==> src/rtl/lib_uart_pkg.sv <==
// Shared UART definitions for the transmit and receive paths.
package lib_uart;

  typedef enum logic [1:0] {
    IDLE,
    START,
    DATA,
    STOP
  } UART_TX_STATE;

  localparam int unsigned UART_FRAME_BITS = 10;
  localparam int unsigned UART_CLKS_PER_BIT = 104;

endpackage

==> src/rtl/uart_tx_ctrl_if.sv <==
// CPU serial-write handshake: execute stage offers bytes, responder reports busy.
interface uart_tx_ctrl_if;
  logic       w_req;
  logic [7:0] w_data;
  logic       w_busy;

  modport master (output w_req, output w_data, input  w_busy);
  modport slave  (input  w_req, input  w_data, output w_busy);
endinterface

==> src/rtl/uart_tx_ctrl_sync_fifo.sv <==
// Single-clock FIFO; a push while full is dropped even if a pop frees a slot that cycle.
module sync_fifo #(
  parameter int unsigned WIDTH = 8,
  parameter int unsigned DEPTH = 4
) (
  input  logic                   clk,
  input  logic                   rst,
  input  logic                   push_i,
  input  logic                   pop_i,
  input  logic [WIDTH-1:0]       wdata_i,
  output logic [WIDTH-1:0]       rdata_o,
  output logic [$clog2(DEPTH):0] count_o,
  output logic                   full_o,
  output logic                   empty_o
);

  localparam int unsigned AW = $clog2(DEPTH);

  logic [WIDTH-1:0] mem_q [DEPTH];
  logic [AW-1:0]    wptr_q, rptr_q;
  logic [AW:0]      count_q;
  logic             do_push, do_pop;

  assign full_o  = (count_q == (AW+1)'(DEPTH));
  assign empty_o = (count_q == '0);
  assign count_o = count_q;
  assign rdata_o = mem_q[rptr_q];
  assign do_push = push_i && !full_o;
  assign do_pop  = pop_i && !empty_o;

  always_ff @(posedge clk) begin
    if (do_push) begin
      mem_q[wptr_q] <= wdata_i;
    end
  end

  always_ff @(posedge clk) begin
    if (rst) begin
      wptr_q  <= '0;
      rptr_q  <= '0;
      count_q <= '0;
    end else begin
      if (do_push) wptr_q <= wptr_q + AW'(1);
      if (do_pop)  rptr_q <= rptr_q + AW'(1);
      count_q <= count_q + (AW+1)'(do_push) - (AW+1)'(do_pop);
    end
  end

endmodule

==> src/rtl/uart_tx_ctrl.sv <==
// UART 8N1 transmitter fed by the CPU write handshake through a small FIFO.
module uart_tx_ctrl
  import lib_uart::*;
#(
  parameter int unsigned CLKS_PER_BIT = UART_CLKS_PER_BIT,
  parameter int unsigned FIFO_DEPTH   = 4
) (
  input  logic           clk,
  input  logic           rst,
  uart_tx_ctrl_if.slave  wr,
  output logic           uart_tx,
  output logic           tx_active
);

  localparam int unsigned CW = $clog2(CLKS_PER_BIT);
  localparam logic [CW-1:0] CNT_MAX = CW'(CLKS_PER_BIT - 1);

  UART_TX_STATE                 state_q;
  logic [CW-1:0]                cnt_q;
  logic [2:0]                   bit_q;
  logic [7:0]                   shift_q;
  logic                         tx_q;
  logic                         bit_end;
  logic                         pop;
  logic                         empty;
  logic [7:0]                   head;
  logic [$clog2(FIFO_DEPTH):0]  count;

  sync_fifo #(
    .WIDTH (8),
    .DEPTH (FIFO_DEPTH)
  ) u_fifo (
    .clk     (clk),
    .rst     (rst),
    .push_i  (wr.w_req),
    .pop_i   (pop),
    .wdata_i (wr.w_data),
    .rdata_o (head),
    .count_o (count),
    .full_o  (wr.w_busy),
    .empty_o (empty)
  );

  assign bit_end   = (cnt_q == CNT_MAX);
  // Pop decision uses the registered count, so a push never races its own pop.
  assign pop       = !empty && ((state_q == IDLE) || (state_q == STOP && bit_end));
  assign uart_tx   = tx_q;
  assign tx_active = (state_q != IDLE) || (count != '0);

  always_ff @(posedge clk) begin
    if (rst) begin
      state_q <= IDLE;
      cnt_q   <= '0;
      bit_q   <= '0;
      shift_q <= '0;
      tx_q    <= 1'b1;
    end else begin
      if (state_q != IDLE) begin
        cnt_q <= bit_end ? '0 : cnt_q + CW'(1);
      end
      case (state_q)
        IDLE: begin
          tx_q  <= 1'b1;
          cnt_q <= '0;
          if (!empty) begin
            shift_q <= head;
            state_q <= START;
            tx_q    <= 1'b0;
          end
        end
        START: begin
          if (bit_end) begin
            state_q <= DATA;
            bit_q   <= '0;
            tx_q    <= shift_q[0];
          end
        end
        DATA: begin
          if (bit_end) begin
            if (bit_q != 3'd7) begin
              shift_q <= shift_q >> 1;
              bit_q   <= bit_q + 3'd1;
              tx_q    <= shift_q[1];
            end else begin
              state_q <= STOP;
              tx_q    <= 1'b1;
            end
          end
        end
        STOP: begin
          if (bit_end) begin
            if (!empty) begin
              shift_q <= head;
              state_q <= START;
              tx_q    <= 1'b0;
            end else begin
              state_q <= IDLE;
            end
          end
        end
      endcase
    end
  end

endmodule

==> src/flat_wrapper.sv <==
// flat-port wrapper written by rule: the top's interface ports become plain ports
module uart_tx_ctrl_flat import lib_uart::*;
#(
  parameter int unsigned CLKS_PER_BIT = UART_CLKS_PER_BIT,
  parameter int unsigned FIFO_DEPTH   = 4
)
  (clk, rst, uart_tx, tx_active, wr_w_req, wr_w_data, wr_w_busy);
  uart_tx_ctrl_if wr_i ();
  input  logic clk;
  input  logic rst;
  output logic uart_tx;
  output logic tx_active;
  input wire logic [$bits(wr_i.w_req)-1:0] wr_w_req;
  input wire logic [$bits(wr_i.w_data)-1:0] wr_w_data;
  output wire logic [$bits(wr_i.w_busy)-1:0] wr_w_busy;
  assign wr_i.w_req = wr_w_req;
  assign wr_i.w_data = wr_w_data;
  assign wr_w_busy = wr_i.w_busy;
  uart_tx_ctrl #(.CLKS_PER_BIT(CLKS_PER_BIT), .FIFO_DEPTH(FIFO_DEPTH)) u_core (.clk(clk), .rst(rst), .wr(wr_i), .uart_tx(uart_tx), .tx_active(tx_active));
endmodule
==> config.mk <==
export PLATFORM = ihp-sg13g2
export DESIGN_NAME = uart_tx_ctrl_flat
export DESIGN_NICKNAME = d
export VERILOG_FILES = /design/src/rtl/lib_uart_pkg.sv /design/src/rtl/uart_tx_ctrl_if.sv /design/src/rtl/uart_tx_ctrl_sync_fifo.sv /design/src/rtl/uart_tx_ctrl.sv /design/src/flat_wrapper.sv
export SDC_FILE = /design/constraint.sdc
export NUM_CORES = 1
export LEC_CHECK = 0
export ABC_AREA = 1
export BUFFER_PORTS_ARGS = -buffer_cell sg13g2_buf_2
export CORE_MARGIN = 25
export CORE_UTILIZATION = 43
export DETAILED_ROUTE_END_ITERATION = 8
export PLACE_DENSITY = 0.72
export SLEW_MARGIN = 20
export SYNTH_ARGS = -nofsm -noshare
export SYNTH_HDL_FRONTEND = slang
export SYNTH_SLANG_ARGS = --single-unit
==> constraint.sdc <==
create_clock -name clk -period 2.6 [get_ports clk]
set_clock_uncertainty 0.1 [all_clocks]
set_input_delay 0.52 -clock clk [delete_from_list [all_inputs] [get_ports clk]]
set_output_delay 0.52 -clock clk [all_outputs]
set_load 0.01 [all_outputs]
==> impl_metrics.tcl, run 1 <==
set metrics [dict create \
    status "complete, but fails checks" \
    violations "max-fanout violations" \
    start_kind "flop" \
    ios 14 \
    drt_iter0_drc 117 \
    ys_types 21 \
    synth_top_area_cell "dfrbpq_1" \
    die-height_um 163 \
    maxCapViolations 0 \
    grt_antenna_before_repair 0 \
    tightest_slew_ps 216 \
    cts_tree "built" \
    dieArea_mm2 0.0266 \
    cts_buffer_depth 2 \
    slew_headroom_pct 91.4 \
    cts-root-buf "buf_4" \
    avgRoutedWirePerCell_um 18.4 \
    synth_area_mm2 0.00550 \
    gp_congestion 0.483 \
    grt_first_pass_wirelength_um 14100 \
    grt_max_degree 17 \
    cp_max_fo 4 \
    rsz0062_at_grt "false" \
    cts_made_buffers 17 \
    wl_metal4_um 166 \
    ys_seq_area_share_pct 55.2 \
    p_leak_nw 394 \
    synthToLayoutAreaGrowth_pct 17.5 \
    numPortBuffers 13 \
    dp_hpwl_um 6540 \
    synth.avg_cell_area_um2 15.3 \
    num_antenna_cells 0 \
    ys_warn_count 1 \
    setup_tns_ps 0 \
    placed_cells 439 \
    die_w_um 163 \
    rows 29 \
    synth_common_cells "dfrbpq_1 (62), o21ai_1 (55), nand2_1 (52)" \
    endpoint_kind "primary output" \
    start_util_pct 44.7 \
    timing.final.crit_share_pct 67.2 \
    taps 0 \
    layout-drive-gt1-share_pct 9.39 \
    cts_sinks 62 \
    critical_path_class "reg2out" \
    setup_violations 0 \
    clk_latency_ps 330 \
    final_nets 469 \
    hold_viol 0 \
    via_count 2410 \
    timing.fmax_mhz 572 \
    ant_nets 0 \
    routed.top_layer "Metal4" \
    synthMostInstantiatedCell "dfrbpq_1" \
    irDropWorstVdd_mv 5.79 \
    synth_top_area_share_pct 55.2 \
    grt_use_total_pct 4.71 \
    vias_per_cell 5.26 \
    syn_inst 360 \
    required_ps 1980 \
    ctsResizeCount 0 \
    stdcell_count 458 \
    dr.pass1.iters 4 \
    core_area_mm2 0.0123 \
    metal2Wirelength_um 4480 \
    grt_overflow 0 \
    drv_fanout 1 \
    wl_um 8410 \
    synthFlopType "dfrbpq_1" \
    clkTransAtPathRegs_ps 30 \
    grt_pass1_vias 2430 \
    powerDensity_mw_per_mm2 519 \
    arrival_ps 1130 \
    hold_buffers 0 \
    htreeDepth 4 \
    drc 0 \
    routed-wl-metal3_um 3770 \
    cts_setup_buffers 0 \
    min_path_type "reg2reg" \
    synth_top_cells_by_area "dfrbpq_1 (55%), o21ai_1 (9.1%), nand2_1 (6.9%), a21oi_1 (4.6%), inv_1 (4.3%)" \
    n_fill_cell 712 \
    period_needed_ps 1750 \
    synth-seq-cells 62 \
    slew_violations 0 \
]
-- placed cells by master (no fill, tap or decap), drive strengths merged --
cell,count
a21oi,28
nand2b,17
o21ai,55
nand4,1
xnor2,2
inv,47
tiehi,62
dfrbpq,62
nand3,17
buf,49
nor3,19
nor2b,11
nand2,60
nor2,27
xor2,1
-- worst paths after layout --
path,startpoint,to,slack (ps),cells past startpoint
setup reg to reg,u_core.state_q[0],u_core.shift_q[7],1150,8
hold reg to reg,u_core.u_fifo.mem_q[2][1],u_core.u_fifo.mem_q[2][1],190,2
hold / removal,u_core.u_fifo.mem_q[2][1],u_core.u_fifo.mem_q[2][1],190,2
setup / recovery,u_core.u_fifo.count_o[0],tx_active,850,7
-- metrics by stage --
stage	hold slack [ps]	cell area (um^2)	power [W]	setup slack, ps	util (%)
after floorplan	165	5940	0.00245	1320	-
after global placement	177	6060	0.00262	1040	49.2
after detailed placement	180	6060	0.00265	1010	49.2
after CTS	189	6460	0.00338	852	52.5
after global routing	205	6460	0.00355	736	52.5
final	188	6460	0.00335	852	52.5
-- critical path, stage by stage, from the launching register on --
cell and delay [ps]:
dfrbpq_1 210, inv_1 60, nand2_1 80, nor2_1 160, inv_1 60, nor2_1 80, inv_1 60, buf_2 90
-- where the power goes --
part | internal, W | switching (W)
Combinational | 0.000319 | 0.000448
Clock | 0.000465 | 0.000254
Sequential | 0.00175 | 0.000117
-- registers in the layout, summed over array words and instances, names as in the netlist, named ones only --
| register | count |
|---|---|
| u_core.bit_q | 3 |
| u_core.cnt_q | 7 |
| u_core.shift_q | 8 |
| u_core.state_q | 2 |
| u_core.u_fifo.count_o | 3 |
| u_core.u_fifo.mem_q | 32 |
| u_core.u_fifo.rptr_q | 2 |
| u_core.u_fifo.wptr_q | 2 |
| u_core.uart_tx | 1 |
-- cell type report --
class | count | area, um^2 | area share (%)
tie cells | 62 | 450 | 6.96
clock inverters | 2 | 10.9 | 0.168
repair buffers | 32 | 256 | 3.96
clock buffers | 17 | 392 | 6.07
flip-flops and latches | 62 | 3040 | 47.0
inverters | 45 | 256 | 3.96
multi-input cells | 238 | 2060 | 31.9
-- logic make-up after synthesis --
group,share of synthesized area [%]
and+or+nand+nor,23.0
buffers and inverters,7.16
AOI/OAI and AO/OA,13.7
other,0.132
DFF,55.2
xor gates and xnor gates,0.792
-- per-layer routing --
metal / vias up / GRT usage, %
Metal1: 1349 / -
Metal2: 1025 / 11.3
Metal3: 36 / 7.92
Metal5: - / 0
Metal4: 0 / 0
Power figures use the tool's default switching activity.
==> run 2: changes to the inputs <==
Settings changed: ABC_AREA 1 to 0, PLACE_DENSITY 0.72 to 0.74.
Clock period 2.6 ns to 1.5 ns, I/O delays scaled along.
==> run 2 against run 1 <==
  * The flow still finishes with violations (max-fanout violations)
  * Sequential share of layout area shrank 0.69 points
  * Die area is essentially flat
  * Power grew 55%
  * Via count shrank 13%
  * Setup slack lost 720 ps
  * Critical path type is now reg2reg
  * Largest cell class unchanged
==> impl_metrics.tcl, run 2 <==
set metrics [dict create \
    taps 0 \
    synthToLayoutAreaGrowth_pct 19.2 \
    gp_congestion 0.462 \
    cts_made_buffers 17 \
    arrival_ps 1470 \
    die-height_um 163 \
    largest-register "u_core.u_fifo.mem_q" \
    synth.avg_cell_area_um2 20.5 \
    timing.fmax_mhz 731 \
    dp_hpwl_um 5900 \
    slew_headroom_pct 88.4 \
    drv_fanout 1 \
    ios 14 \
    setup_ws_ps 131 \
    use_metal4_pct 0 \
    ys_warn_count 1 \
    hold_viol 0 \
    grt_use_metal3_pct 6.85 \
    drt_iter0_drc 54 \
    grt_busiest_layer "Metal2" \
    numPortBuffers 13 \
    via_count 2085 \
    grt_pass1_vias 2190 \
    synth-seq-cells 62 \
    layout-drive-gt1-share_pct 11.5 \
    final_nets 386 \
    cts_sinks 62 \
    wl_um 8030 \
    grt_use_total_pct 4.52 \
    start_kind "flop" \
    rsz0062_at_grt "false" \
    setup_violations 0 \
    dr.pass1.iters 5 \
    die_w_um 163 \
    metal2_usage_pct 11.8 \
    slew_violations 0 \
    irDropWorstVdd_mv 10.1 \
    drc 0 \
    violations "max-fanout violations" \
    dieArea_mm2 0.0266 \
    synthFlopType "dfrbpq_1" \
    vias_per_cell 5.56 \
    syn_inst 268 \
    synth_top_cells_by_area "dfrbpq_1 (55%), mux2_1 (11%), mux4_1 (5.5%), a21oi_1 (4.5%), o21ai_1 (3.3%)" \
    grt_max_degree 17 \
    synth_area_mm2 0.00550 \
    grt_antenna_before_repair 0 \
    status "complete, but fails checks" \
    grt_first_pass_wirelength_um 13500 \
    ant_nets 0 \
    period_needed_ps 1370 \
    ff2ff_path_depth 6 \
    min_path_cells 2 \
    largest_register_ffs 32 \
    cp-startpoint "u_core.cnt_q[6]" \
    synth_top_area_share_pct 55.2 \
    powerDensity_mw_per_mm2 792 \
    critical_path_class "reg2reg" \
    cts_tree "built" \
    worstHoldStart "rst" \
    cts-root-buf "buf_4" \
    num_antenna_cells 0 \
    cts_buffer_depth 2 \
    grt_overflow 0 \
    setup_tns_ps 0 \
    fin_util_pct 53.3 \
    core_area_mm2 0.0123 \
    worstReg2RegStart "u_core.cnt_q[6]" \
    synth_top_area_cell "dfrbpq_1" \
    cp_max_fo 5 \
    ys_types 34 \
    synth_common_cells "dfrbpq_1 (62), mux2_1 (34), a21oi_1 (27)" \
    hold_buffers 0 \
    maxCapViolations 0 \
    place_ws_ps 107 \
    endpoint_kind "flop" \
    clk_latency_ps 330 \
    required_ps 1600 \
    rrSetupSlack_ps 130 \
    start_util_pct 44.7 \
    clkTransAtPathRegs_ps 30 \
    final_cell_mix "dfrbpq_1 (62), tiehi (62), mux2_1 (34), a21oi_1 (27), nor2_1 (22)" \
    htreeDepth 4 \
    tightest_slew_ps 292 \
    p_leak_nw 394 \
    timing.final.crit_share_pct 91.2 \
    rows 29 \
    reg.largest.list "u_core.u_fifo.mem_q: 32 flops, u_core.shift_q: 8 flops, u_core.cnt_q: 7 flops" \
    ys_seq_area_share_pct 55.2 \
    avgRoutedWirePerCell_um 21.4 \
    min_path_type "in2reg" \
    synthMostInstantiatedCell "dfrbpq_1" \
]
[run 2: path summary, 6_finish.rpt]
| check | end |
|---|---|
| max | u_core.u_fifo.count_o[1] |
| min | u_core.u_fifo.count_o[0] |
| max reg2reg | u_core.u_fifo.count_o[1] |
| min reg2reg | u_core.u_fifo.mem_q[3][0] |
[run 2: layout make-up]
class                           count  area [um^2]
Timing Repair Buffer               38          325
Tie cell                           62          450
Clock inverter                      2         10.9
Clock buffer                       17          392
Fill cell                         679         5760
Multi-Input combinational cell    184         2290
Inverter                           10         54.4
Sequential cell                    62         3040
[run 2: critical path, stage by stage, from the launching register on]
cell	delay, ps
dfrbpq_1	190
nor2b_2	130
buf_1	140
nand4_1	270
and2_2	200
mux2_1	130
o21ai_1	80
[run 2: repair_timing]
item | CTS | global route
endpoints found under the setup margin | 0 | 6
hold endpoints to repair | 0 | 0
setup buffers | 0 | 6
gates resized for setup | 0 | 0
[run 2: cells by family (layout without fill, tap and decap cells)]
group                     count (synthesis)  after routing  synth area share, %
AOI/OAI and AO/OA                        51             51                 8.64
xor gates and xnor gates                 10             10                 2.64
buffers and inverters                    21             67                 3.04
DFF                                      62             62                 55.2
muxes                                    42             42                 16.8
and+or+nand+nor                          81             81                 13.6
other                                     1             62                0.132
[run 2: layer usage]
metal | up-vias | wire, um
Metal1 | 1158 | -
Metal2 | 904 | 4620
Metal3 | 23 | 3340
Metal4 | 0 | 67
Metal5 | - | 0
[run 2: report_power, final]
group / switching (W) / internal [W] / total, W
combinational: 0.000392 / 0.000562 / 0.000954
sequential: 0.000172 / 0.00282 / 0.00299
clock: 0.000445 / 0.000805 / 0.00125
total: 0.00101 / 0.00419 / 0.00519
[run 2: metrics by stage]
| step | hold slack (ps) | instance area [um^2] | power (W) | std cells |
|---|---|---|---|---|
| after CTS | 39.6 | 6510 | 0.00520 | 369 |
| after global routing | 25.7 | 6560 | 0.00544 | 375 |
| after global placement | 206 | 6110 | 0.00390 | 350 |
| final | 42.8 | 6560 | 0.00519 | 375 |
| after detailed placement | 211 | 6110 | 0.00393 | 350 |
| after floorplan | 181 | 5940 | 0.00370 | 329 |
==> run 3: changes to the inputs <==
Settings changed: ABC_AREA 0 to 1.
==> run 3 against run 2 <==
  * The flow still finishes with violations (max-fanout violations)
  * Clock-buffer cell count stayed put
  * Sequential share of layout area up 0.38 points
  * Global-route usage is 0.11 points higher
  * Sequential power increased by 8.0%
  * Power increased by 13%
  * Setup slack worse by 29 ps
  * First-iteration DRC count increased by 33%
  * Utilization is 0.40 points lower
  * Flip-flop and latch count is the same
  * Via count rose by 16%
  * Critical path depth rose by 1
  * Critical path type is now reg2out
  * Largest cell class unchanged
  * Largest power group unchanged
  * Highest routed layer unchanged
==> impl_metrics.tcl, run 3 (synthesized netlist as in run 1, its figures left out) <==
set metrics [dict create \
    reg.largest.list "u_core.u_fifo.mem_q: 32 flops, u_core.shift_q: 8 flops, u_core.cnt_q: 7 flops" \
    grt_pass1_vias 2545 \
    setup_tns_ps 0 \
    grt_first_pass_wirelength_um 14200 \
    tightest_slew_ps 234 \
    vias_per_cell 5.25 \
    worstHoldStart "rst" \
    maxCapViolations 0 \
    drv_fanout 1 \
    start_util_pct 44.7 \
    dr.pass1.iters 4 \
    cts_buffer_depth 2 \
    critPathMostFrequentCell "inv_1" \
    timing.rr.end "u_core.u_fifo.mem_q[2][6]" \
    worstReg2RegStart "u_core.u_fifo.count_o[0]" \
    crit_slowest_cell "dfrbpq_2" \
    die_w_um 163 \
    cts-root-buf "buf_4" \
    layout_commonest_cell "tiehi" \
    via_count 2429 \
    power.switching_w 0.00145 \
    irDropWorstVdd_mv 15.7 \
    violations "max-fanout violations" \
    timing.fmax_mhz 716 \
    placed_cells 442 \
    synthToLayoutAreaGrowth_pct 18.4 \
    arrival_ps 1000 \
    die-height_um 163 \
    slew_headroom_pct 90.6 \
    internal_power_w 0.00442 \
    cts_sinks 62 \
    period_needed_ps 1400 \
    final_cell_mix "tiehi (62), dfrbpq_1 (61), o21ai_1 (55), nand2_1 (51), inv_1 (45)" \
    critPathBufInv 4 \
    stdcell_count 463 \
    grt_antenna_before_repair 0 \
    grt_max_degree 17 \
    wl_um 8270 \
    endpoint_kind "primary output" \
    numPortBuffers 13 \
    critical_path_class "reg2out" \
    dieArea_mm2 0.0266 \
    hold_end "u_core.state_q[1]" \
    powerDensity_mw_per_mm2 901 \
    path_cells "inv_1 > nand2_2 > nor2_2 > inv_1 > nor2_1 > inv_1 > buf_2" \
    status "complete, but fails checks" \
    drt_iter0_drc 72 \
    share_seq_of_total_power_pct 55.0 \
    min_path_type "in2reg" \
    htreeDepth 4 \
    ff2ff_path_depth 7 \
    rrSetupSlack_ps 150 \
    slew_violations 0 \
    taps 0 \
    ios 14 \
    required_ps 1100 \
    ant_nets 0 \
    num_antenna_cells 0 \
    cp_slowest_stage_delay_ps 200 \
    rsz0062_at_grt "false" \
    gp_congestion 0.484 \
    cp_max_fo 4 \
    grt_use_total_pct 4.63 \
    p_clk_share_pct 21.4 \
    min_path_cells 2 \
    cts_made_buffers 17 \
    avgRoutedWirePerCell_um 17.9 \
    core_area_mm2 0.0123 \
    dp_hpwl_um 6290 \
    setup_violations 0 \
    netSwitchingFraction_pct 24.7 \
    start_kind "flop" \
    largest_register_ffs 32 \
    largest-register "u_core.u_fifo.mem_q" \
    rows 29 \
    pwr-share-comb_pct 23.6 \
    grt_overflow 0 \
    layout-drive-gt1-share_pct 10.2 \
    clk_latency_ps 330 \
    cts_tree "built" \
    p_leak_nw 391 \
    timing.final.crit_share_pct 93.2 \
    drc 0 \
    final_nets 474 \
    clkTransAtPathRegs_ps 30 \
    hold_viol 0 \
    cp_top_family "buffers and inverters" \
]
## run 3: cell types whose count changed in the layout (fill, tap and decap cells not counted), sizes merged, moves of 11 or more
cell	delta
nor3	+15
nand2	+44
nand2b	+11
mux2	-34
nand3	+13
o21ai	+35
inv	+35
## run 3: layout make-up
| type | instances | area [um^2] |
|---|---|---|
| tie | 62 | 450 |
| clock inverter | 2 | 10.9 |
| inverter | 45 | 256 |
| fill | 711 | 5800 |
| clock buffer | 17 | 392 |
| timing repair buffer | 37 | 294 |
| multi-input combinational | 238 | 2070 |
| sequential | 62 | 3040 |
## run 3: layer usage
layer / up-vias / global-route usage, % / routed length (um)
Metal5: - / 0 / 0
Metal4: 0 / 0 / 121
Metal3: 32 / 7.61 / 3670
Metal2: 1047 / 11.3 / 4480
Metal1: 1350 / - / -
## run 3: worst max-delay path by stage
stage / from / cells past startpoint / end
floorplan: u_core.state_q[0] / 8 / u_core.u_fifo.count_o[1]
global placement: wr_w_req / 6 / u_core.u_fifo.mem_q[2][6]
detailed placement: wr_w_req / 6 / u_core.u_fifo.mem_q[2][6]
CTS: u_core.u_fifo.count_o[0] / 7 / tx_active
global route: u_core.u_fifo.count_o[0] / 7 / tx_active
finish: u_core.u_fifo.count_o[0] / 7 / tx_active
## run 3: per-stage QoR
| stage | utilization [%] | power (W) | area, um^2 | hold slack [ps] | worst slack (ps) |
|---|---|---|---|---|---|
| 2_1_floorplan | - | 0.00425 | 5940 | 165 | 369 |
| 5_1_grt | 52.9 | 0.00624 | 6510 | 30.9 | 6.41 |
| 6_report | 52.9 | 0.00587 | 6510 | 45.7 | 103 |
| 3_5_place_dp | 49.4 | 0.00459 | 6080 | 182 | 114 |
| 3_3_place_gp | 49.4 | 0.00455 | 6080 | 174 | 140 |
| 4_1_cts | 52.7 | 0.00589 | 6490 | 30.2 | 29.6 |
## run 3: power groups by stage
stage | clock, W | sequential (W) | combinational, W
global placement | 0 | 0.00324 | 0.00131
finish | 0.00126 | 0.00323 | 0.00138
floorplan | 0 | 0.00319 | 0.00106
detailed placement | 0 | 0.00325 | 0.00134
global route | 0.00137 | 0.00327 | 0.00159
CTS | 0.00130 | 0.00323 | 0.00136
## run 3: what timing repair did
item	CTS	global route
endpoints found under the setup margin	1	2
pin swaps	0	1
setup buffers	0	2
hold buffers	0	0
resized for setup	1	2
